The PDK used here is IHP SG13G2 with a modified .lib file: the timing, capacitance and power values were changed, while the .lef, .gds and wire RC files are unchanged. All results below are for the modified .lib, and differ from what the original PDK gives.

## src/rtl/mmio_spi_master.sv

```systemverilog
// MMIO SPI master: TX/RX byte FIFOs behind the controller's SPI strobes,
// mode-0 shift engine with registered sck/mosi/cs_n.
module mmio_spi_master #(
  parameter int FIFO_DEPTH = 8,
  parameter int CLK_DIV    = 4
) (
  input  logic       clk,
  input  logic       rst_n,
  input  logic       spi_wr,
  input  logic       spi_rd,
  input  logic       spi_addr,
  input  logic [7:0] spi_din,
  input  logic       spi_ignore_response,
  output logic [7:0] spi_dout,
  output logic       spi_buffer_full,
  output logic       spi_buffer_empty,
  output logic       spi_data_avail,
  output logic       sck,
  output logic       mosi,
  input  logic       miso,
  output logic       cs_n
);

  localparam int AW = $clog2(FIFO_DEPTH);
  localparam int CW = (CLK_DIV > 1) ? $clog2(CLK_DIV) : 1;
  localparam logic [CW-1:0] DIV_LAST = CW'(CLK_DIV - 1);

  localparam logic [1:0] ST_IDLE  = 2'd0;
  localparam logic [1:0] ST_SETUP = 2'd1;
  localparam logic [1:0] ST_SHIFT = 2'd2;
  localparam logic [1:0] ST_DONE  = 2'd3;

  logic [1:0]    state;
  logic [CW-1:0] cnt;
  logic [2:0]    bit_cnt;
  logic [6:0]    tx_shift;
  logic [7:0]    rx_shift;
  logic          ign;

  // TX FIFO: {ignore, data}
  logic [8:0]  tx_mem [FIFO_DEPTH];
  logic [AW:0] tx_wr, tx_rd;
  logic        tx_empty, tx_full, tx_push, tx_pop;
  logic [8:0]  tx_head;

  // RX FIFO, show-ahead
  logic [7:0]  rx_mem [FIFO_DEPTH];
  logic [AW:0] rx_wr, rx_rd;
  logic        rx_empty, rx_full, rx_push, rx_pop;

  assign tx_empty = (tx_wr == tx_rd);
  assign tx_full  = (tx_wr[AW] != tx_rd[AW]) && (tx_wr[AW-1:0] == tx_rd[AW-1:0]);
  assign tx_push  = spi_wr && !spi_addr && !tx_full;
  assign tx_pop   = ((state == ST_IDLE) || (state == ST_DONE)) && !tx_empty;
  assign tx_head  = tx_mem[tx_rd[AW-1:0]];

  assign rx_empty = (rx_wr == rx_rd);
  assign rx_full  = (rx_wr[AW] != rx_rd[AW]) && (rx_wr[AW-1:0] == rx_rd[AW-1:0]);
  assign rx_push  = (state == ST_DONE) && !ign && !rx_full;
  assign rx_pop   = spi_rd && !spi_addr && !rx_empty;

  assign spi_dout         = rx_empty ? '0 : rx_mem[rx_rd[AW-1:0]];
  assign spi_buffer_full  = tx_full;
  assign spi_buffer_empty = tx_empty && (state == ST_IDLE);
  assign spi_data_avail   = !rx_empty;

  always_ff @(posedge clk) begin
    if (tx_push) tx_mem[tx_wr[AW-1:0]] <= {spi_ignore_response, spi_din};
    if (rx_push) rx_mem[rx_wr[AW-1:0]] <= rx_shift;
  end

  always_ff @(posedge clk or negedge rst_n) begin
    if (!rst_n) begin
      tx_wr <= '0;
      tx_rd <= '0;
      rx_wr <= '0;
      rx_rd <= '0;
    end else begin
      if (tx_push) tx_wr <= tx_wr + 1'b1;
      if (tx_pop)  tx_rd <= tx_rd + 1'b1;
      if (rx_push) rx_wr <= rx_wr + 1'b1;
      if (rx_pop)  rx_rd <= rx_rd + 1'b1;
    end
  end

  always_ff @(posedge clk or negedge rst_n) begin
    if (!rst_n) begin
      state    <= ST_IDLE;
      cnt      <= '0;
      bit_cnt  <= '0;
      tx_shift <= '0;
      rx_shift <= '0;
      ign      <= 1'b0;
      sck      <= 1'b0;
      mosi     <= 1'b0;
      cs_n     <= 1'b1;
    end else begin
      case (state)
        ST_IDLE: begin
          cs_n <= 1'b1;
          sck  <= 1'b0;
          if (!tx_empty) begin
            tx_shift <= tx_head[6:0];
            ign      <= tx_head[8];
            mosi     <= tx_head[7];
            cs_n     <= 1'b0;
            cnt      <= '0;
            state    <= ST_SETUP;
          end
        end
        ST_SETUP: begin
          if (cnt == DIV_LAST) begin
            cnt     <= '0;
            bit_cnt <= '0;
            state   <= ST_SHIFT;
          end else begin
            cnt <= cnt + 1'b1;
          end
        end
        ST_SHIFT: begin
          // each half-period lasts CLK_DIV cycles; the level of sck tells which half we are in
          if (cnt == DIV_LAST) begin
            cnt <= '0;
            if (!sck) begin
              sck      <= 1'b1;
              rx_shift <= {rx_shift[6:0], miso};
            end else begin
              sck <= 1'b0;
              if (bit_cnt == 3'd7) begin
                state <= ST_DONE;
              end else begin
                bit_cnt  <= bit_cnt + 3'd1;
                mosi     <= tx_shift[6];
                tx_shift <= {tx_shift[5:0], 1'b0};
              end
            end
          end else begin
            cnt <= cnt + 1'b1;
          end
        end
        default: begin
          // back-to-back bytes skip SETUP and keep cs_n asserted
          if (!tx_empty) begin
            tx_shift <= tx_head[6:0];
            ign      <= tx_head[8];
            mosi     <= tx_head[7];
            cnt      <= '0;
            bit_cnt  <= '0;
            state    <= ST_SHIFT;
          end else begin
            cs_n  <= 1'b1;
            state <= ST_IDLE;
          end
        end
      endcase
    end
  end

endmodule
```

## config.mk

```make
export PLATFORM = ihp-sg13g2
export DESIGN_NAME = mmio_spi_master
export DESIGN_NICKNAME = d
export VERILOG_FILES = /design/src/rtl/mmio_spi_master.sv
export SDC_FILE = /design/constraint.sdc
export NUM_CORES = 1
export LEC_CHECK = 0
export ABC_AREA = 1
export BUFFER_PORTS_ARGS = -buffer_cell sg13g2_buf_1
export CAP_MARGIN = 20
export CORE_MARGIN = 22
export CORE_UTILIZATION = 50
export DETAILED_ROUTE_END_ITERATION = 7
export LIB_FILES = /design/modified/sg13g2_stdcell_typ_1p20V_25C.lib
export PLACE_DENSITY = 0.71
export SYNTH_ARGS = -nofsm -noshare
export SYNTH_HDL_FRONTEND = slang
export SYNTH_SLANG_ARGS = --single-unit
```

## constraint.sdc

```tcl
create_clock -name clk -period 1.4 [get_ports clk]
set_input_delay 0.21 -clock clk [delete_from_list [all_inputs] [get_ports clk]]
set_output_delay 0.21 -clock clk [all_outputs]
set_load 0.1 [all_outputs]
```

## ihp-sg13g2_excerpts/config.mk

```make
# From ihp-sg13g2/config.mk (excerpt)
# A value set with ?= is a default, which the design's own settings replace.
export DONT_USE_CELLS += \
sg13g2_lgcp_1 \
sg13g2_sighold \
sg13g2_slgcp_1 \
sg13g2_dfrbp_2
export IO_PLACER_V ?= Metal2
export IO_PLACER_H ?= Metal3
export CORE_MARGIN ?= 17.5
export PLACE_DENSITY ?= 0.65
export MIN_ROUTING_LAYER    ?= Metal2
export MAX_ROUTING_LAYER    ?= Metal5
```

## ihp-sg13g2_excerpts/tech.lef

```lef
# From ihp-sg13g2/lef/sg13g2_tech.lef (excerpt)
LAYER Metal2
  TYPE ROUTING ;
  DIRECTION VERTICAL ;
  PITCH 0.48 ;
  WIDTH 0.20 ;
END Metal2
LAYER Metal3
  TYPE ROUTING ;
  DIRECTION HORIZONTAL ;
  PITCH 0.42 ;
  WIDTH 0.20 ;
END Metal3
LAYER Metal4
  TYPE ROUTING ;
  DIRECTION VERTICAL ;
  PITCH 0.48 ;
  WIDTH 0.20 ;
END Metal4
LAYER Metal5
  TYPE ROUTING ;
  DIRECTION HORIZONTAL ;
  PITCH 0.42 ;
  WIDTH 0.20 ;
END Metal5
# From ihp-sg13g2/lef/sg13g2_stdcell.lef (excerpt)
SITE CoreSite
  CLASS CORE ;
  SIZE 0.48 BY 3.78 ;
END CoreSite
```

## ihp-sg13g2_excerpts/setRC.tcl

```tcl
# From ihp-sg13g2/setRC.tcl (excerpt)
# Resistance in kohm and capacitance in pF, per um of wire. Final timing uses extracted values instead.
set_layer_rc -layer Metal2 -resistance 2.53519E-03 -capacitance 1.69121E-04
set_layer_rc -layer Metal3 -resistance 1.54329E-03 -capacitance 1.82832E-04
set_layer_rc -layer Metal4 -resistance 6.31424E-04 -capacitance 1.66454E-04
set_layer_rc -layer Metal5 -resistance 6.84051E-04 -capacitance 8.57431E-05
set_wire_rc -signal -resistance 2.07259E-03 -capacitance 1.73072E-04
set_wire_rc -clock -resistance 2.48603E-03 -capacitance 1.44812E-04
```

## ihp-sg13g2_excerpts/modified/cells.lib

```liberty
/* modified .lib (not the original values) */
/* An excerpt, not the whole library; the values are the modified ones that the flow read. It holds,
   for a selection of cell families, the type with the most instances after synthesis of run 1. It
   also covers part of the worst setup path after layout of run 1. Some of that path's arcs have
   their delay table, with only the index points near the path's slews and loads. Further tables are
   examples, with their first few index points only. Everything else is left out. */
/* /design/modified/sg13g2_stdcell_typ_1p20V_25C.lib (modified) */
library (sg13g2_stdcell_typ_1p20V_25C) {
  delay_model : table_lookup;
  capacitive_load_unit (1,pf);
  leakage_power_unit : "1pW";
  time_unit : "1ns";
  voltage_unit : "1V";
  input_threshold_pct_fall : 50;
  input_threshold_pct_rise : 50;
  nom_voltage : 1.2;
  output_threshold_pct_fall : 50;
  output_threshold_pct_rise : 50;
  slew_lower_threshold_pct_fall : 20;
  slew_lower_threshold_pct_rise : 20;
  slew_upper_threshold_pct_fall : 80;
  slew_upper_threshold_pct_rise : 80;
  power_lut_template (POWER_7x7ds1) {
    variable_1 : input_transition_time;
    variable_2 : total_output_net_capacitance;
  }
  lu_table_template (TIMING_DELAY_7x7ds1) {
    variable_1 : input_net_transition;
    variable_2 : total_output_net_capacitance;
  }
  power_lut_template (passive_POWER_7x1ds1) {
    variable_1 : input_transition_time;
  }
  cell (sg13g2_a21oi_1) {
    area : 9.072;
    cell_leakage_power : 97.3055;
    pin (Y) {
      direction : "output";
      function : "!((A1*A2)+B1)";
      timing () {
        related_pin : "A1";
        timing_sense : negative_unate;
        timing_type : combinational;
        cell_rise (TIMING_DELAY_7x7ds1) {
          index_1 ("0.0186, 0.0966");
          index_2 ("0.001, 0.0234");
          values ( \
            "0.0572304, 0.218018", \
            "0.0886303, 0.257618" \
          );
        }
      }
    }
    pin (A1) {
      direction : "input";
      capacitance : 0.00265225;
    }
    pin (A2) {
      direction : "input";
      capacitance : 0.00268355;
    }
    pin (B1) {
      direction : "input";
      capacitance : 0.0025329;
    }
  }
  cell (sg13g2_buf_1) {
    area : 7.2576;
    cell_leakage_power : 129.071;
    pin (X) {
      direction : "output";
      function : "A";
      internal_power () {
        related_pin : "A";
        rise_power (POWER_7x7ds1) {
          index_1 ("0.0186, 0.0966");
          index_2 ("0.001, 0.0234, 0.039");
          values ( \
            "0.00702874, 0.00753304, 0.00752008", \
            "0.00669495, 0.00710831, 0.00720277" \
          );
        }
      }
    }
    pin (A) {
      direction : "input";
      capacitance : 0.00210495;
    }
  }
  cell (sg13g2_buf_16) {
    area : 45.36;
    pin (X) {
      direction : "output";
      function : "A";
      timing () {
        related_pin : "A";
        timing_sense : positive_unate;
        timing_type : combinational;
        cell_rise (TIMING_DELAY_7x7ds1) {
          index_1 ("0.0186, 0.0966, 0.174");
          index_2 ("0.001, 0.3744, 0.624");
          values ( \
            "0.0873126, 0.20271, 0.271445", \
            "0.146032, 0.263291, 0.331881", \
            "0.184121, 0.304524, 0.37281" \
          );
        }
      }
    }
    pin (A) {
      direction : "input";
      capacitance : 0.0158564;
    }
  }
  cell (sg13g2_dfrbpq_1) {
    area : 48.9888;
    cell_leakage_power : 556.462;
    pin (Q) {
      direction : "output";
      function : "IQ";
    }
    pin (CLK) {
      direction : "input";
      capacitance : 0.00238192;
      internal_power () {
        rise_power (passive_POWER_7x1ds1) {
          index_1 ("0.0186, 0.0966, 0.174");
          values ( \
            "0.0132562, 0.0127926, 0.0128243" \
          );
        }
      }
    }
    pin (D) {
      direction : "input";
      capacitance : 0.00122087;
    }
    pin (RESET_B) {
      direction : "input";
      capacitance : 0.00437453;
    }
    ff (IQ,IQN) {
      clear : "RESET_B'";
      clocked_on : "CLK";
      next_state : "D";
    }
  }
  cell (sg13g2_dfrbpq_2) {
    area : 50.8032;
    pin (Q) {
      direction : "output";
      function : "IQ";
      timing () {
        related_pin : "CLK";
        timing_sense : non_unate;
        timing_type : rising_edge;
        cell_fall (TIMING_DELAY_7x7ds1) {
          index_1 ("0.0186, 0.0966");
          index_2 ("0.001, 0.0468, 0.078");
          values ( \
            "0.240186, 0.330003, 0.380488", \
            "0.294297, 0.384011, 0.43455" \
          );
        }
      }
    }
    pin (CLK) {
      direction : "input";
      capacitance : 0.00238999;
    }
    pin (D) {
      direction : "input";
      capacitance : 0.00122402;
    }
    pin (RESET_B) {
      direction : "input";
      capacitance : 0.00441242;
    }
    ff (IQ,IQN) {
      clear : "RESET_B'";
      clocked_on : "CLK";
      next_state : "D";
    }
  }
  cell (sg13g2_inv_1) {
    area : 5.4432;
    cell_leakage_power : 68.6735;
    pin (Y) {
      direction : "output";
      function : "!(A)";
    }
    pin (A) {
      direction : "input";
      capacitance : 0.00212191;
    }
  }
  cell (sg13g2_inv_4) {
    area : 10.8864;
    pin (Y) {
      direction : "output";
      function : "!(A)";
      timing () {
        related_pin : "A";
        timing_sense : negative_unate;
        timing_type : combinational;
        cell_rise (TIMING_DELAY_7x7ds1) {
          index_1 ("0.0966, 0.174, 0.3294");
          index_2 ("0.001, 0.0936");
          values ( \
            "0.0422498, 0.172481", \
            "0.0516404, 0.218062", \
            "0.0624981, 0.288582" \
          );
        }
      }
    }
    pin (A) {
      direction : "input";
      capacitance : 0.00830361;
    }
  }
  cell (sg13g2_mux2_1) {
    area : 18.144;
    cell_leakage_power : 206.925;
    pin (X) {
      direction : "output";
      function : "(!S*A0)+(S*A1)";
      timing () {
        related_pin : "A0";
        timing_sense : positive_unate;
        timing_type : combinational;
        cell_rise (TIMING_DELAY_7x7ds1) {
          index_1 ("0.0186, 0.0966, 0.174");
          index_2 ("0.001, 0.0234, 0.039");
          values ( \
            "0.136084, 0.257728, 0.334189", \
            "0.197257, 0.319473, 0.3961", \
            "0.238884, 0.362638, 0.439512" \
          );
        }
      }
    }
    pin (A0) {
      direction : "input";
      capacitance : 0.00214102;
    }
    pin (A1) {
      direction : "input";
      capacitance : 0.00222115;
    }
    pin (S) {
      direction : "input";
      capacitance : 0.00388874;
    }
  }
  cell (sg13g2_nand2_1) {
    area : 7.2576;
    cell_leakage_power : 101.557;
    pin (Y) {
      direction : "output";
      function : "!(A*B)";
      internal_power () {
        related_pin : "B";
        rise_power (POWER_7x7ds1) {
          index_1 ("0.0186, 0.0966");
          index_2 ("0.001, 0.0234, 0.039");
          values ( \
            "0.00209078, 0.00224892, 0.00222247", \
            "0.00192727, 0.00210301, 0.00210858" \
          );
        }
      }
    }
    pin (A) {
      direction : "input";
      capacitance : 0.00259734;
    }
    pin (B) {
      direction : "input";
      capacitance : 0.00268031;
    }
  }
  cell (sg13g2_nand2_2) {
    area : 10.8864;
    pin (Y) {
      direction : "output";
      function : "!(A*B)";
      timing () {
        related_pin : "A";
        timing_sense : negative_unate;
        timing_type : combinational;
        cell_fall (TIMING_DELAY_7x7ds1) {
          index_1 ("0.0186, 0.0966, 0.174");
          index_2 ("0.001, 0.0468");
          values ( \
            "0.0327556, 0.151615", \
            "0.0574238, 0.200464", \
            "0.0713421, 0.242895" \
          );
        }
      }
    }
    pin (A) {
      direction : "input";
      capacitance : 0.00503246;
    }
    pin (B) {
      direction : "input";
      capacitance : 0.00514182;
    }
  }
  cell (sg13g2_nand4_1) {
    area : 10.8864;
    pin (Y) {
      direction : "output";
      function : "!(A*B*C*D)";
      timing () {
        related_pin : "A";
        timing_sense : negative_unate;
        timing_type : combinational;
        cell_rise (TIMING_DELAY_7x7ds1) {
          index_1 ("0.0186, 0.0966");
          index_2 ("0.001, 0.0234");
          values ( \
            "0.0321602, 0.107088", \
            "0.0619799, 0.158118" \
          );
        }
      }
    }
    pin (A) {
      direction : "input";
      capacitance : 0.00258393;
    }
    pin (B) {
      direction : "input";
      capacitance : 0.00270931;
    }
    pin (C) {
      direction : "input";
      capacitance : 0.00272616;
    }
    pin (D) {
      direction : "input";
      capacitance : 0.00269941;
    }
  }
  cell (sg13g2_nor2_1) {
    area : 7.2576;
    cell_leakage_power : 114.434;
    pin (Y) {
      direction : "output";
      function : "!(A+B)";
    }
    pin (A) {
      direction : "input";
      capacitance : 0.00288865;
    }
    pin (B) {
      direction : "input";
      capacitance : 0.00277311;
    }
  }
  cell (sg13g2_nor2_2) {
    area : 10.8864;
    pin (Y) {
      direction : "output";
      function : "!(A+B)";
      timing () {
        related_pin : "A";
        timing_sense : negative_unate;
        timing_type : combinational;
        cell_rise (TIMING_DELAY_7x7ds1) {
          index_1 ("0.0186, 0.0966");
          index_2 ("0.0234, 0.039");
          values ( \
            "0.152932, 0.218246", \
            "0.197133, 0.263593" \
          );
        }
      }
    }
    pin (A) {
      direction : "input";
      capacitance : 0.00551315;
    }
    pin (B) {
      direction : "input";
      capacitance : 0.0053241;
    }
  }
  cell (sg13g2_o21ai_1) {
    area : 9.072;
    cell_leakage_power : 177.296;
    pin (Y) {
      direction : "output";
      function : "!((A1+A2)*B1)";
      timing () {
        related_pin : "A1";
        timing_sense : negative_unate;
        timing_type : combinational;
        cell_rise (TIMING_DELAY_7x7ds1) {
          index_1 ("0.0186, 0.0966");
          index_2 ("0.001, 0.0234");
          values ( \
            "0.117641, 0.393584", \
            "0.167813, 0.450616" \
          );
        }
      }
    }
    pin (A1) {
      direction : "input";
      capacitance : 0.00246123;
    }
    pin (A2) {
      direction : "input";
      capacitance : 0.00243864;
    }
    pin (B1) {
      direction : "input";
      capacitance : 0.00234303;
    }
  }
  cell (sg13g2_tiehi) {
    area : 7.2576;
    cell_leakage_power : 43.5496;
    pin (L_HI) {
      direction : "output";
      function : "1";
    }
  }
  cell (sg13g2_xnor2_1) {
    area : 14.5152;
    cell_leakage_power : 194.767;
    pin (Y) {
      direction : "output";
      function : "!(A^B)";
      timing () {
        related_pin : "A";
        timing_sense : non_unate;
        timing_type : combinational;
        cell_rise (TIMING_DELAY_7x7ds1) {
          index_1 ("0.0186, 0.0966, 0.174");
          index_2 ("0.001, 0.0234");
          values ( \
            "0.0777864, 0.266573", \
            "0.117171, 0.312574", \
            "0.141637, 0.352305" \
          );
        }
      }
    }
    pin (A) {
      direction : "input";
      capacitance : 0.00427256;
    }
    pin (B) {
      direction : "input";
      capacitance : 0.00386712;
    }
  }
}
```

The following results are with the modified .lib, not the original.
Word level (Yosys, flattened, before mapping)
Memories as Yosys holds them, arrays and structs flattened.
Index checks and enable logic that the tools add are counted.
W data, S select, Z words.
{"block": "totals", "regBits": 42, "mem_bits_rw": 136, "out_inout_bits": 14, "wordCells": 111, "n_memories": 2}
{"block": "op_classes", "n_addsub": 6, "n_eq_ne": 20, "mux": 37, "n_bitwise": 5, "n_reduce_logical": 28}
{"memory": "tx_mem", "depth": 8, "word_bits": 9, "read_ports": 1, "rd_clocked_by_memory_dff": 0, "write_ports": 1, "line": "41", "source": "logic [8:0] tx_mem [FIFO_DEPTH];"}
{"memory": "rx_mem", "depth": 8, "word_bits": 8, "read_ports": 1, "rd_clocked_by_memory_dff": 0, "write_ports": 1, "line": "47", "source": "logic [7:0] rx_mem [FIFO_DEPTH];"}
{"cell": "$mux W7", "count": 4}
{"cell": "$mux W2", "count": 9}
{"cell": "$add A4 B1 Y4 const B", "count": 4}
{"cell": "$mux W3", "count": 5}
{"cell": "$ne A2 B2 Y1 const B", "count": 7}
{"cell": "$pmux W7 S2", "count": 1}
{"cell": "$mux W1", "count": 12}
{"cell": "$logic_and A1 B1 Y1", "count": 10}
{"cell": "$reduce_and A5 Y1", "count": 2}
{"cell": "$pmux W3 S3", "count": 1}
{"cell": "$eq A4 B4 Y1", "count": 2}
{"cell": "$mux W8", "count": 1}
{"cell": "$eq A2 B2 Y1 const B", "count": 3}
{"cell": "$eq A3 B3 Y1", "count": 2}
{"cell": "$logic_not A1 Y1", "count": 6}
{"cell": "$pmux W1 S2", "count": 3}
{"cell": "$pmux W2 S3", "count": 1}
{"cell": "$reduce_and A2 Y1", "count": 3}
{"cell": "$reduce_and A6 Y1", "count": 1}
{"cell": "$not A1 Y1", "count": 5}
{"cell": "$reduce_bool A2 Y1", "count": 2}
{"cell": "$add A3 B1 Y3 const B", "count": 1}
{"cell": "$eq A3 B3 Y1 const B", "count": 1}
{"cell": "$ne A3 B1 Y1 const B", "count": 1}
{"cell": "8 further kinds", "count": 9}

Depth between registers and ports, before layout
Gate-level depths: netlist of run 1.
{"block": "logic_depth", "word_depth": 6, "depth_mapped": 13, "ltp_nobuf": 10}

Worst setup path after synthesis of run 1
No wires, ideal clock.
{"block": "synth_path", "path_type": "register -> register", "start": "reg tx_rd[2]", "end": "reg state[1]", "setup_ps": 178, "t_arrival_ps": 2153, "required_time_ps": 1222, "setup_slack_ps": -932, "path_stages_with_launch": 9, "path_buffers": 1, "period_less_slack_ps": 2332, "cell_sequence": "dfrbpq_1 buf_8 xnor2_1 nor2b_2 nand2_1 nor2_1 nor2_1 nand2_1 nand2_1"}
{"block": "synth_between", "elab_chain_len": 3, "word_cells_on_any_way": 5, "classes_between": "eq/ne: 2; mux: 2; reduce/logical: 1"}
{"item": "start, declared", "line": "42", "source": "logic [AW:0] tx_wr, tx_rd;"}
{"item": "start signal, assigned", "line": "80", "source": "if (tx_pop) tx_rd <= tx_rd + 1'b1;"}
{"item": "$eq A4 B4 Y1 *", "line": "51", "source": "assign tx_empty = (tx_wr == tx_rd);"}
{"item": "$ne A2 B2 Y1 (no line) / $mux W2 (equally long branches)"}
{"item": "$reduce_and A5 Y1 (no line) / $pmux W2 S3 (equally long branches)"}
{"item": "end signal, assigned", "line": "88", "source": "state <= ST_IDLE;"}
{"item": "end signal, assigned", "line": "108", "source": "state <= ST_SETUP;"}
{"item": "end signal, assigned", "line": "115", "source": "state <= ST_SHIFT;"}
{"item": "end, declared", "line": "33", "source": "logic [1:0] state;"}
Mark *: on every way between the ends. The rest lies on a longest branch, timed or not.
A chain may end at the register's enable or synchronous reset.

Worst setup path after layout of run 1
{"block": "layout_path", "start": "reg rx_rd[0]", "end": "out spi_dout[3]"}
{"block": "layout_between", "elab_chain_len": 2, "word_cells_on_any_way": 3, "classes_between": "eq/ne: 1; mux: 1; memory: 1"}
{"item": "start, declared", "line": "48", "source": "logic [AW:0] rx_wr, rx_rd;"}
{"item": "start signal, assigned", "line": "82", "source": "if (rx_pop) rx_rd <= rx_rd + 1'b1;"}
{"item": "$mem_v2 Z8 W8 / $eq A4 B4 Y1 (equally long branches)"}
{"item": "$mux W8 *", "line": "62", "source": "assign spi_dout = rx_empty ? '0 : rx_mem[rx_rd[AW-1:0]];"}
{"item": "end, declared", "line": "14", "source": "output logic [7:0] spi_dout,"}
Marked as above.

Use of the excerpt's cells after synthesis of run 1
{"lib_cell": "nand2_1", "count": 529, "area_um2": 3839.3}
{"lib_cell": "dfrbpq_1", "count": 178, "area_um2": 8720.0}
{"lib_cell": "nand4_1", "count": 97, "area_um2": 1056.0}
{"lib_cell": "inv_1", "count": 41, "area_um2": 223.2}
{"lib_cell": "buf_1", "count": 37, "area_um2": 268.5}
{"lib_cell": "nor2_1", "count": 27, "area_um2": 196.0}
{"lib_cell": "a21oi_1", "count": 18, "area_um2": 163.3}
{"lib_cell": "xnor2_1", "count": 15, "area_um2": 217.7}
{"lib_cell": "inv_4", "count": 12, "area_um2": 130.6}
{"lib_cell": "o21ai_1", "count": 9, "area_um2": 81.6}
{"lib_cell": "nand2_2", "count": 7, "area_um2": 76.2}
{"lib_cell": "mux2_1", "count": 6, "area_um2": 108.9}
{"lib_cell": "nor2_2", "count": 6, "area_um2": 65.3}
{"lib_cell": "tiehi", "count": 1, "area_um2": 7.3}
{"lib_cell": "other types (14)", "count": 207, "area_um2": 2280.7}
{"lib_cell": "all cells", "count": 1190, "area_um2": 17434.5}

Cell delays on the worst setup path of the routed design of run 1
Loads are pin plus wire capacitance. Wire resistance can move a delay away from a plain table lookup.
{"block": "layout_path_start", "path_type": "register -> output", "launch_clock_arrival_ns": 0.6143}
{"lib_cell": "dfrbpq_2", "arc": "CLK -> Q", "edges": "rise -> fall", "input_wire_delay_ns": 0.0000, "input_transition_ns": 0.0453, "fanout": 4, "load_pF": 0.0204, "arc_delay_ns": 0.2966, "t_out_ns": 0.9109}
{"lib_cell": "buf_8", "arc": "A -> X", "edges": "fall -> fall", "input_wire_delay_ns": 0.0004, "input_transition_ns": 0.0632, "fanout": 5, "load_pF": 0.0348, "arc_delay_ns": 0.1500, "t_out_ns": 1.0613}
{"lib_cell": "nor2_2", "arc": "A -> Y", "edges": "fall -> rise", "input_wire_delay_ns": 0.0005, "input_transition_ns": 0.0454, "fanout": 3, "load_pF": 0.0280, "arc_delay_ns": 0.1870, "t_out_ns": 1.2487}
{"lib_cell": "buf_2", "arc": "A -> X", "edges": "rise -> rise", "input_wire_delay_ns": 0.0006, "input_transition_ns": 0.1871, "fanout": 3, "load_pF": 0.0161, "arc_delay_ns": 0.2257, "t_out_ns": 1.4750}
{"lib_cell": "nand2_2", "arc": "A -> Y", "edges": "rise -> fall", "input_wire_delay_ns": 0.0002, "input_transition_ns": 0.0759, "fanout": 1, "load_pF": 0.0063, "arc_delay_ns": 0.0667, "t_out_ns": 1.5418}
{"lib_cell": "nand4_1", "arc": "A -> Y", "edges": "fall -> rise", "input_wire_delay_ns": 0.0001, "input_transition_ns": 0.0479, "fanout": 1, "load_pF": 0.0055, "arc_delay_ns": 0.0598, "t_out_ns": 1.6017}
{"lib_cell": "nand3_1", "arc": "C -> Y", "edges": "rise -> fall", "input_wire_delay_ns": 0.0000, "input_transition_ns": 0.0650, "fanout": 1, "load_pF": 0.0155, "arc_delay_ns": 0.1909, "t_out_ns": 1.7927}
{"lib_cell": "inv_4", "arc": "A -> Y", "edges": "fall -> rise", "input_wire_delay_ns": 0.0003, "input_transition_ns": 0.1778, "fanout": 1, "load_pF": 0.0178, "arc_delay_ns": 0.0822, "t_out_ns": 1.8753}
{"lib_cell": "buf_16", "arc": "A -> X", "edges": "rise -> rise", "input_wire_delay_ns": 0.0002, "input_transition_ns": 0.0667, "fanout": 1, "load_pF": 0.1026, "arc_delay_ns": 0.1545, "t_out_ns": 2.0300}
{"block": "layout_capture", "t_arrival_ns": 2.0315, "required_time_ns": 1.1900, "setup_slack_ns": -0.8415}

The following results are with the modified .lib, not the original.
==> run metrics, run 1 <==
Die X-Extent 231 um; worst flop-to-flop path startpoint rx_rd[1]$_DFFE_PN0P_; final hold violations 0; crit path max fanout 5; core footprint 0.0345 mm2; Nets 1592; final worst path period share 160%; final wirelength 38600 um; Comb pwr share 38.1%; Sequential Power Share 41.6%; H-tree Lvls 5; area grow syn2layout 38.7%; Max Root-Sink Buffers 3; initial drt markers 587; Static Leak 801 nW; vias in the first global route 8940; RePlAce Congestion 0.493; failing checks max-fanout violations, negative setup slack; Peak VDD IR 19.1 mV; Distinct cells, synth 28; Synth Cell Area 0.0174 mm2; CTS tree done; switching power 7.93 mW; outcome complete, but fails checks; die footprint 0.0532 mm2; antenna violations before repair 0; Yosys warnings 1; max-fanout violation count 1; register bit total from synthesis 178; WL/cell 24.3 um; Placed Instances 1477; Layout fillers 1519; Max-cap violations 0; Port Buf Inserts 28; GRT Util Overall 9.53%; vias per inst 5.67; pwr/cell area 1230 mW/mm2; via count 9014; DRC violations left 0; Hold Crit Class primary input to asynchronous set/reset pin; Routed Antenna Nets 0; Worst EP required 1190 ps; Net Sw Frac 26.7%; Clock Latency Late Sink 630 ps; Setup crit start kind register; start point of the critical path rx_rd[0]$_DFFE_PN0P_; CP delay by family, top buffers and inverters; clk root buf buf_8; CP Capture Type output pin; max_slew headroom 80.0%; final setup vio count 180; critical path class register to output pin; Worst-path clk slew 50 ps; crit path buf inv count 4; Fmax 0.446 GHz; min Tclk post-route 2240 ps; post-route insts no fill 1589; Die Y 231 um; ANT cells 0; Setup Skew 22.6 ps; Seq/Total Area, Yosys 50.0%; Worst Max-Slew Pin Slew 502 ps; I/O pin cnt 29; crit-path cells buf_8 > nor2_2 > buf_2 > nand2_2 > nand4_1 > nand3_1 > inv_4 > buf_16; Cells after Synth 1190; Cell Int Power 21.7 mW; Slew Limit Fails 0; DR pass1 iterations 5; CTS sink cnt 178; largest net degree at the start of global routing 17; unrepaired setup endpoints after global routing true; Arr. time, crit path 2030 ps; grt total ovfl 0; tapcell count 0; post-route setup slack -841 ps; initial core utilization 50.5%; first-pass GRT wire length 59900 um; DP HPWL 26400 um; cts bufs inserted 49; std cell rows 49; slowest stage cell, crit path dfrbpq_2; Clk pwr share 20.3%; Mean Syn Cell Area 14.7 um2; Place WS -316 ps; share of layout cells above drive strength 1 32.2%; CP peak stage delay 300 ps
==> power by group through the flow <==
| stage | Combinational (mW) | Sequential (mW) | Clock [mW] |
|---|---|---|---|
| floorplan | 5.94 | 12.0 | 0 |
| global placement | 8.59 | 12.2 | 0 |
| detailed placement | 8.75 | 12.3 | 0 |
| CTS | 10.6 | 12.3 | 6.04 |
| global route | 12.1 | 12.5 | 6.29 |
| finish | 11.3 | 12.4 | 6.01 |
==> layout make-up <==
class / count / area (um2) / area share [%]
clock buffers: 63 / 1630 / 6.75
flip-flops and latches: 178 / 8740 / 36.1
repair buffers: 290 / 4180 / 17.3
inverters: 62 / 562 / 2.33
multi-input cells: 860 / 8080 / 33.4
tie cells: 136 / 987 / 4.08
==> kinds of logic after synthesis <==
logic type	count (synthesis)	synth area share [%]
and+or+nand+nor	808	37.6
DFF	178	50.0
buffers and inverters	151	8.74
AOI/OAI and AO/OA	30	1.63
xor gates and xnor gates	16	1.33
muxes	6	0.624
other	1	0.0416
==> per-stage QoR <==
| step | setup TNS [ps] | util, % | hold slack (ps) | power [mW] | cell area, um2 |
|---|---|---|---|---|---|
| 4_1_cts | -48480 | 68.7 | 2.27 | 29.0 | 23700 |
| 3_3_place_gp | -35260 | 58.8 | 376 | 20.8 | 20300 |
| 3_5_place_dp | -40100 | 58.8 | 381 | 21.0 | 20300 |
| 6_report | -76780 | 70.1 | 11.2 | 29.7 | 24200 |
| 2_1_floorplan | -9470 | - | 350 | 18.0 | 18900 |
| 5_1_grt | -91350 | 70.1 | 4.09 | 30.9 | 24200 |
==> worst paths after layout <==
path | end | slack, ps | cells past startpoint
setup / recovery | spi_dout[3] | -840 | 8
hold / removal | tx_shift[6]$_DFFE_PN0P_ | 10 | 1
setup reg to reg | rx_mem[6][6]$_DFFE_PP_ | -640 | 14
hold reg to reg | tx_mem[0][4]$_DFFE_PP_ | 410 | 2
max in group asynchronous | tx_rd[3]$_DFFE_PN0P_ | 940 | 3
min in group clk | tx_mem[0][4]$_DFFE_PP_ | 60 | 3
==> cells in the final DEF (no fill, tap or decap), types with 4 or more instances in the layout <==
master / netlist / final
nand2b_1: 66 / 66
buf_1: 37 / 150
a21oi_2: 2 / 7
nand4_1: 97 / 97
buf_4: 9 / 4
buf_16: 0 / 36
mux2_1: 6 / 6
buf_8: 21 / 106
dfrbpq_1: 178 / 169
nand2_2: 7 / 238
nor2_2: 6 / 14
nand3b_1: 6 / 6
xnor2_1: 15 / 15
inv_4: 12 / 22
buf_2: 22 / 55
nand3_1: 59 / 59
inv_2: 8 / 9
nand2_1: 529 / 298
a21oi_1: 18 / 13
nor2_1: 27 / 19
nor3_1: 8 / 7
inv_8: 1 / 7
dfrbpq_2: 0 / 9
o21ai_1: 9 / 9
tiehi: 1 / 136
inv_1: 41 / 24
==> Yosys cell counts <==
master | number | area, um2
nand2_1 | 529 | 3840
dfrbpq_1 | 178 | 8720
nand4_1 | 97 | 1060
nand2b_1 | 66 | 599
nand3_1 | 59 | 535
inv_1 | 41 | 223
buf_1 | 37 | 269
nor2_1 | 27 | 196
buf_2 | 22 | 200
buf_8 | 21 | 495
a21oi_1 | 18 | 163
xnor2_1 | 15 | 218
inv_4 | 12 | 131
buf_4 | 9 | 131
o21ai_1 | 9 | 81.6
inv_2 | 8 | 58.1
nor3_1 | 8 | 72.6
nand2_2 | 7 | 76.2
mux2_1 | 6 | 109
nand3b_1 | 6 | 76.2
nor2_2 | 6 | 65.3
a21oi_2 | 2 | 29.0
nor2b_2 | 2 | 25.4
a22oi_1 | 1 | 10.8
inv_8 | 1 | 18.1
nor3_2 | 1 | 16.3
tiehi | 1 | 7.26
xor2_1 | 1 | 14.5
==> flip-flops by register name (all words and copies together) (netlist names) <==
| signal | count |
|---|---|
| rx_mem | 64 |
| rx_rd | 4 |
| mosi | 1 |
| tx_mem | 72 |
| ign | 1 |
| tx_rd | 4 |
| state | 2 |
| rx_shift | 8 |
| rx_wr | 4 |
| sck | 1 |
| cnt | 2 |
| tx_shift | 7 |
| tx_wr | 4 |
| cs_n | 1 |
| bit_cnt | 3 |
==> layer usage <==
metal / GRT usage [%] / wire, um
Metal2: 25.6 / 21000
Metal3: 13.6 / 15300
Metal4: 0.319 / 2200
Metal5: 0 / 53
==> repair_timing <==
action	in CTS	in global routing
setup endpoints to repair	189	191
resized for setup	245	86
gates cloned	0	0
pin swaps	70	33
endpoints found under the hold margin	2	0
hold buffers	2	0
setup buffers	39	14
(Power assumes the default switching activity.)
==> run 2, diff against run 1 <==
--- a/config.mk
+++ b/config.mk
@@ -5,14 +5,14 @@
 export SDC_FILE = /design/constraint.sdc
 export NUM_CORES = 1
 export LEC_CHECK = 0
-export ABC_AREA = 1
 export BUFFER_PORTS_ARGS = -buffer_cell sg13g2_buf_1
 export CAP_MARGIN = 20
 export CORE_MARGIN = 22
 export CORE_UTILIZATION = 50
 export DETAILED_ROUTE_END_ITERATION = 7
+export GPL_TIMING_DRIVEN = 0
 export LIB_FILES = /design/modified/sg13g2_stdcell_typ_1p20V_25C.lib
-export PLACE_DENSITY = 0.71
+export PLACE_DENSITY = 0.72
 export SYNTH_ARGS = -nofsm -noshare
 export SYNTH_HDL_FRONTEND = slang
 export SYNTH_SLANG_ARGS = --single-unit
The following results are with the modified .lib, not the original.
==> run metrics, run 2 <==
xor and xnor fraction of the mapped netlist area 2.78% (+1.4 points); critical path class register to output pin; via count 5597 (-38%); Layout fillers 1264 (-17%); Net Sw Frac 19.4% (-7.4 points); unrepaired setup endpoints after global routing true; I/O pin cnt 29 (unchanged); crit-path cells buf_16 > buf_16 > buf_16 > buf_16 > mux4_1 > nand2_2 > a21oi_2 > buf_8; CP Capture Type output pin; initial core utilization 51.1% (+0.53 points); Nets 939 (-41%); share of layout cells above drive strength 1 25.1% (-7.1 points); Metal2 WL 17200 um (-18%); Cells after Synth 619 (-48%); cts bufs inserted 49 (unchanged); CP dominant cell by count buf_16; register bit total from synthesis 178 (unchanged); largest net degree at the start of global routing 17 (unchanged); largest family of logic cells by synthesized area multiplexers; Distinct cells, synth 36 (+29%); most common cell after layout, fill and taps aside dfrbpq_1; CP peak stage delay 380 ps (+80 ps); max_slew headroom 85.9% (+6.0 points); switching power 4.95 mW (-38%); crit path max fanout 7 (+2); CTS tree done; post-synth top area share 55.6% (+5.6 points); DRC violations left 0 (unchanged); Max-cap violations 0 (unchanged); Worst Max-Slew Pin Slew 353 ps (-149 ps); pwr/cell area 1220 mW/mm2 (-0.31%); max reg flops 72 (unchanged); failing checks max-fanout violations, negative setup slack; first-pass GRT wire length 43900 um (-27%); Static Leak 717 nW (-11%); Metal3 wire length 11000 um (-28%); Clk pwr share 23.3% (+3.0 points); synth top area cells dfrbpq_1, mux2_1, mux4_1; Hold Crit Class primary input to register; grt total ovfl 0 (unchanged); area grow syn2layout 33.4%; top-count cell post-synth dfrbpq_1; final wirelength 28900 um (-25%); initial drt markers 235 (-60%); H-tree Lvls 5 (unchanged); core footprint 0.0307 mm2 (-11%); DP HPWL 19900 um (-24%); Yosys warnings 1 (unchanged); Setup Skew 13.5 ps (-9.03 ps); tapcell count 0 (unchanged); Min Hold Slack 56.1 ps (+44.9 ps); Synth Cell Area 0.0157 mm2 (-10%); max-fanout violation count 1 (unchanged); DR pass1 iterations 4 (-1); multiplexer area fraction after synthesis 26.3% (+26 points); Clock Latency Late Sink 620 ps (about the same); vias in the first global route 5966 (-33%); Cell Int Power 20.6 mW (-5.1%); Peak VDD IR 12.0 mV (-37%); Die Y 221 um (-4.2%); final hold violations 0 (unchanged); Arr. time, crit path 2260 ps (+230 ps); Sequential Power Share 45.3% (+3.7 points); FF/Latch Area 0.00874 mm2 (about the same); Seq/Total Area, Yosys 55.6% (+5.6 points); final worst path period share 177% (+17 points); Slew Limit Fails 0 (unchanged); antenna violations before repair 0 (unchanged); final setup vio count 188 (+4.4%); Mean Syn Cell Area 25.3 um2 (+73%); Worst EP required 1190 ps (about the same); Routed Antenna Nets 0 (unchanged); Place WS -1810 ps (-1500 ps); slowest stage cell, crit path mux4_1; Top FF cell, synth dfrbpq_1; area taken by multi-input logic gates 0.00614 mm2 (-24%); Worst-path clk slew 40 ps (about the same); RePlAce Congestion 0.483 (-2.0%); vias per inst 5.98 (+5.4%); CTS sink cnt 178 (unchanged); ANT cells 0 (unchanged); Comb pwr share 31.4% (-6.7 points); die footprint 0.0489 mm2 (-8.1%); Max Root-Sink Buffers 3 (unchanged); Post-synth top cells dfrbpq_1, mux2_1, mux4_1, buf_1, nand2_1; std cell rows 46 (-6.1%); clk root buf buf_8; outcome complete, but fails checks; area leader, netlist dfrbpq_1; Compound-Gate Fraction of Synth Area 2.20% (+0.56 points); min Tclk post-route 2470 ps (+232 ps); GRT Util Overall 8.04% (-1.5 points); wire length on Metal4 593 um (-73%); Die X-Extent 221 um (-4.2%); post-route setup slack -1070 ps (-232 ps); Port Buf Inserts 19 (-32%); Setup crit start kind register; simple logic cell fraction of the synthesized area 6.59% (-31 points); Fmax 0.404 GHz (-9.4%); commonest non-fill, non-tap cells in the layout dfrbpq_1, mux2_1, tiehi; WL/cell 30.8 um (+27%)
[run 2: metal layers]
layer	GRT usage (%)	up-vias	share of wire, %
Metal1	-	2884	-
Metal2	22.1	2618	60
Metal3	11.3	95	38
Metal4	0	0	2.1
Metal5	0	-	0
[run 2: what timing repair did]
action	4_1_cts	5_1_grt
endpoints found under the setup margin	191	191
hold endpoints to repair	1	0
pin swaps	24	31
hold buffers	1	0
resized for setup	181	47
setup buffers	51	23
[run 2: layout make-up]
type,instances,share of cell area [%]
sequential,178,41.8
timing repair buffer,131,11.4
clock buffer,63,7.80
buffer,52,4.22
inverter,19,0.720
multi-input combinational,357,29.3
tie,136,4.72
[run 2: worst max-delay path: cells and delay by family (launching register included)]
family	cells	cell delay, ps
buf+inv	5	740
compound gates	1	160
simple gates	1	80
mux	1	380
flops	1	300
[run 2: through the flow]
stage | TNS [ps] | util, % | power, mW | cells | cell area, um2
finish | -126600 | 68.1 | 25.6 | 936 | 20900
global route | -141400 | 68.1 | 26.4 | 936 | 20900
CTS | -132590 | 67.2 | 25.2 | 925 | 20600
detailed placement | -188410 | 56.7 | 17.6 | 816 | 17400
global placement | -109540 | 55.7 | 17.1 | 773 | 17100
floorplan | -46170 | - | 16.2 | 754 | 17000
[run 2: cells by family (layout without fill, tap and decap cells)]
group	after synthesis	count (layout)
muxes	190	190
DFF	178	178
and+or+nand+nor	106	106
buffers and inverters	83	265
AOI/OAI and AO/OA	31	31
xor gates and xnor gates	30	30
other	1	136
[run 2: final timing paths]
| path | startpoint | to | slack, ps | cells past startpoint |
|---|---|---|---|---|
| max in group asynchronous | rst_n | tx_shift[2]$_DFFE_PN0P_ | 570 | 3 |
| worst max register to register | tx_rd[3]$_DFFE_PN0P_ | tx_mem[1][2]$_DFFE_PP_ | -790 | 9 |
| min in group asynchronous | rst_n | rx_shift[5]$_DFFE_PN0P_ | 160 | 2 |
| worst max-delay path | rx_rd[0]$_DFFE_PN0P_ | spi_dout[4] | -1070 | 8 |
| worst min register to register | tx_rd[3]$_DFFE_PN0P_ | tx_rd[3]$_DFFE_PN0P_ | 420 | 1 |
| worst min-delay path | spi_rd | rx_rd[1]$_DFFE_PN0P_ | 60 | 4 |
[run 2: power groups by stage]
| stage | Clock, mW | Sequential [mW] | Combinational (mW) |
|---|---|---|---|
| floorplan | 0 | 11.5 | 4.72 |
| global placement | 0 | 11.5 | 5.58 |
| detailed placement | 0 | 11.6 | 5.98 |
| CTS | 6.00 | 11.5 | 7.71 |
| global route | 6.24 | 11.7 | 8.47 |
| finish | 5.96 | 11.6 | 8.03 |
==> run 3, diff against run 2 <==
--- a/config.mk
+++ b/config.mk
@@ -13,6 +13,7 @@
 export GPL_TIMING_DRIVEN = 0
 export LIB_FILES = /design/modified/sg13g2_stdcell_typ_1p20V_25C.lib
 export PLACE_DENSITY = 0.72
+export RECOVER_POWER = 50
 export SYNTH_ARGS = -nofsm -noshare
 export SYNTH_HDL_FRONTEND = slang
 export SYNTH_SLANG_ARGS = --single-unit
==> constraint.sdc (replaced) <==
create_clock -name clk -period 2.2 [get_ports clk]
set_input_delay 0.33 -clock clk [delete_from_list [all_inputs] [get_ports clk]]
set_output_delay 0.33 -clock clk [all_outputs]
set_load 0.1 [all_outputs]
The following results are with the modified .lib, not the original.
==> run metrics, run 3 (same netlist as run 2, synthesis figures left out) <==
initial drt markers 248 (+5.5%); hold buffer count at cts 0 (-1); Setup crit start kind register; Max-cap violations 0 (unchanged); Static Leak 735 nW (+2.6%); first-pass GRT wire length 42100 um (-4.1%); GRT Util Overall 7.65% (-0.39 points); pwr/cell area 777 mW/mm2 (-36%); CP delay by family, top buffers and inverters; Worst-path clk slew 50 ps (about the same); outcome complete, but fails checks; crit path max fanout 8 (+1); final hold violations 0 (unchanged); share of layout cells above drive strength 1 19.3% (-5.8 points); max_slew headroom 73.0% (-13 points); final core occ 64.3% (-3.8 points); CP Capture Type output pin; CTS sink cnt 178 (unchanged); r2r worst-path depth 9 (unchanged); Peak VDD IR 12.5 mV (+4.0%); Placed Instances 816 (unchanged); slowest stage cell, crit path mux4_1; start point of the critical path rx_rd[0]$_DFFE_PN0P_; std cell rows 46 (unchanged); RR Endpoint tx_mem[1][8]$_DFFE_PP_; Nets 911 (-3.0%); failing checks max-fanout violations, negative setup slack; Register-to-Register Setup Slack -140 ps (+650 ps); ANT cells 0 (unchanged); CP Capture Point spi_dout[4]; CTS tree done; Layout fillers 1351 (+6.9%); post-route setup slack -338 ps (+735 ps); vias in the first global route 5876 (-1.5%); grt total ovfl 0 (unchanged); Worst EP required 1870 ps (+680 ps); cts bufs inserted 49 (unchanged); clk root buf buf_8; final worst path period share 115%; I/O pin cnt 29 (unchanged); Clock Latency Late Sink 620 ps (about the same); most common cell after layout, fill and taps aside dfrbpq_1; antenna violations before repair 0 (unchanged); Slew Limit Fails 0 (unchanged); die footprint 0.0489 mm2 (unchanged); H-tree Lvls 5 (unchanged); DP HPWL 19600 um (-1.5%); CP dominant cell by count buf_16; RePlAce Congestion 0.475 (-1.7%); initial core utilization 51.1% (unchanged); Worst Max-Slew Pin Slew 676 ps (+323 ps); final wirelength 27400 um (-5.1%); max reg flops 72 (unchanged); final setup vio count 55 (-71%); vias per inst 6.02 (+0.69%); WP depth 8 (unchanged); unrepaired setup endpoints after global routing true; tapcell count 0 (unchanged); Arr. time, crit path 2210 ps (-50 ps); Place WS -1210 ps (+599 ps); WL/cell 30.1 um (-2.2%); Die Y 221 um (unchanged); CP peak stage delay 360 ps (-20 ps); Die X-Extent 221 um (unchanged); largest net degree at the start of global routing 17 (unchanged); total power 15.3 mW (-40%); Setup Skew 15.7 ps (+2.12 ps); min Tclk post-route 2540 ps; area grow syn2layout 25.9%; max-fanout violation count 1 (unchanged); core footprint 0.0307 mm2 (unchanged); Port Buf Inserts 19 (unchanged); crit-path cells buf_8 > buf_16 > buf_16 > buf_16 > mux4_1 > nand2_2 > a21oi_2 > buf_8; Hold Crit Class primary input to register; Fmax 0.394 GHz; via count 5467 (-2.3%); Routed Antenna Nets 0 (unchanged); post-route insts no fill 908 (-3.0%); Max Root-Sink Buffers 3 (unchanged); critical path class register to output pin; commonest non-fill, non-tap cells in the layout dfrbpq_1, mux2_1, tiehi; DR pass1 iterations 4 (unchanged); worst flop-to-flop path startpoint tx_wr[0]$_DFFE_PN0P_; DRC violations left 0 (unchanged); crit path buf inv count 5 (unchanged)
-- run 3: what timing repair did --
item	in CTS	in global routing
setup endpoints to repair	160	130
cloned	0	0
pin swaps	9	15
setup buffers	15	19
resized for setup	99	42
-- run 3: layout make-up --
class,instances,area [um2],area share [%]
clock buffer,63,1630,8.26
timing repair buffer,95,1420,7.18
inverter,19,134,0.680
tie,136,987,5.00
sequential,178,8730,44.2
multi-input combinational,357,6010,30.4
buffer,60,849,4.30
-- run 3: how the worst min path moves through the flow --
stage	startpoint	slack, ps	cells past startpoint	endpoint
2_1_floorplan	tx_shift[4]$_DFFE_PN0P_	390	2	tx_shift[4]$_DFFE_PN0P_
3_3_place_gp	cs_n$_DFFE_PN1P_	400	2	cs_n$_DFFE_PN1P_
3_5_place_dp	cs_n$_DFFE_PN1P_	410	2	cs_n$_DFFE_PN1P_
4_1_cts	miso	40	2	rx_shift[0]$_DFFE_PN0P_
5_1_grt	miso	40	2	rx_shift[0]$_DFFE_PN0P_
6_report	miso	70	2	rx_shift[0]$_DFFE_PN0P_
-- run 3: worst reg2reg max path, stage by stage, from the launching register on --
cell,delay [ps]
dfrbpq_2,270
buf_8,130
xnor2_1,160
buf_1,150
nand4_1,50
buf_1,340
and4_1,390
buf_4,200
buf_8,170
mux2_1,300
-- run 3: layer usage --
layer	global-route usage [%]	vias to the layer above	wire, um
Metal5	0	-	0
Metal2	20.8	2557	16000
Metal1	-	2839	-
Metal3	10.9	71	10900
Metal4	0.0274	0	433
-- run 3: power by group --
part	internal, mW	switching, mW
clock	2.82	0.967
combinational	2.58	1.65
sequential	7.00	0.340
total	12.4	2.95
-- run 3: metrics by stage --
step | area, um2 | setup TNS, ps | hold WS, ps
after global routing | 19800 | -14760 | 35.5
after floorplan | 16700 | 0 | 394
after detailed placement | 17200 | -50230 | 413
after CTS | 19400 | -3220 | 44.7
final | 19800 | -6580 | 71.8
after global placement | 16800 | -7680 | 403
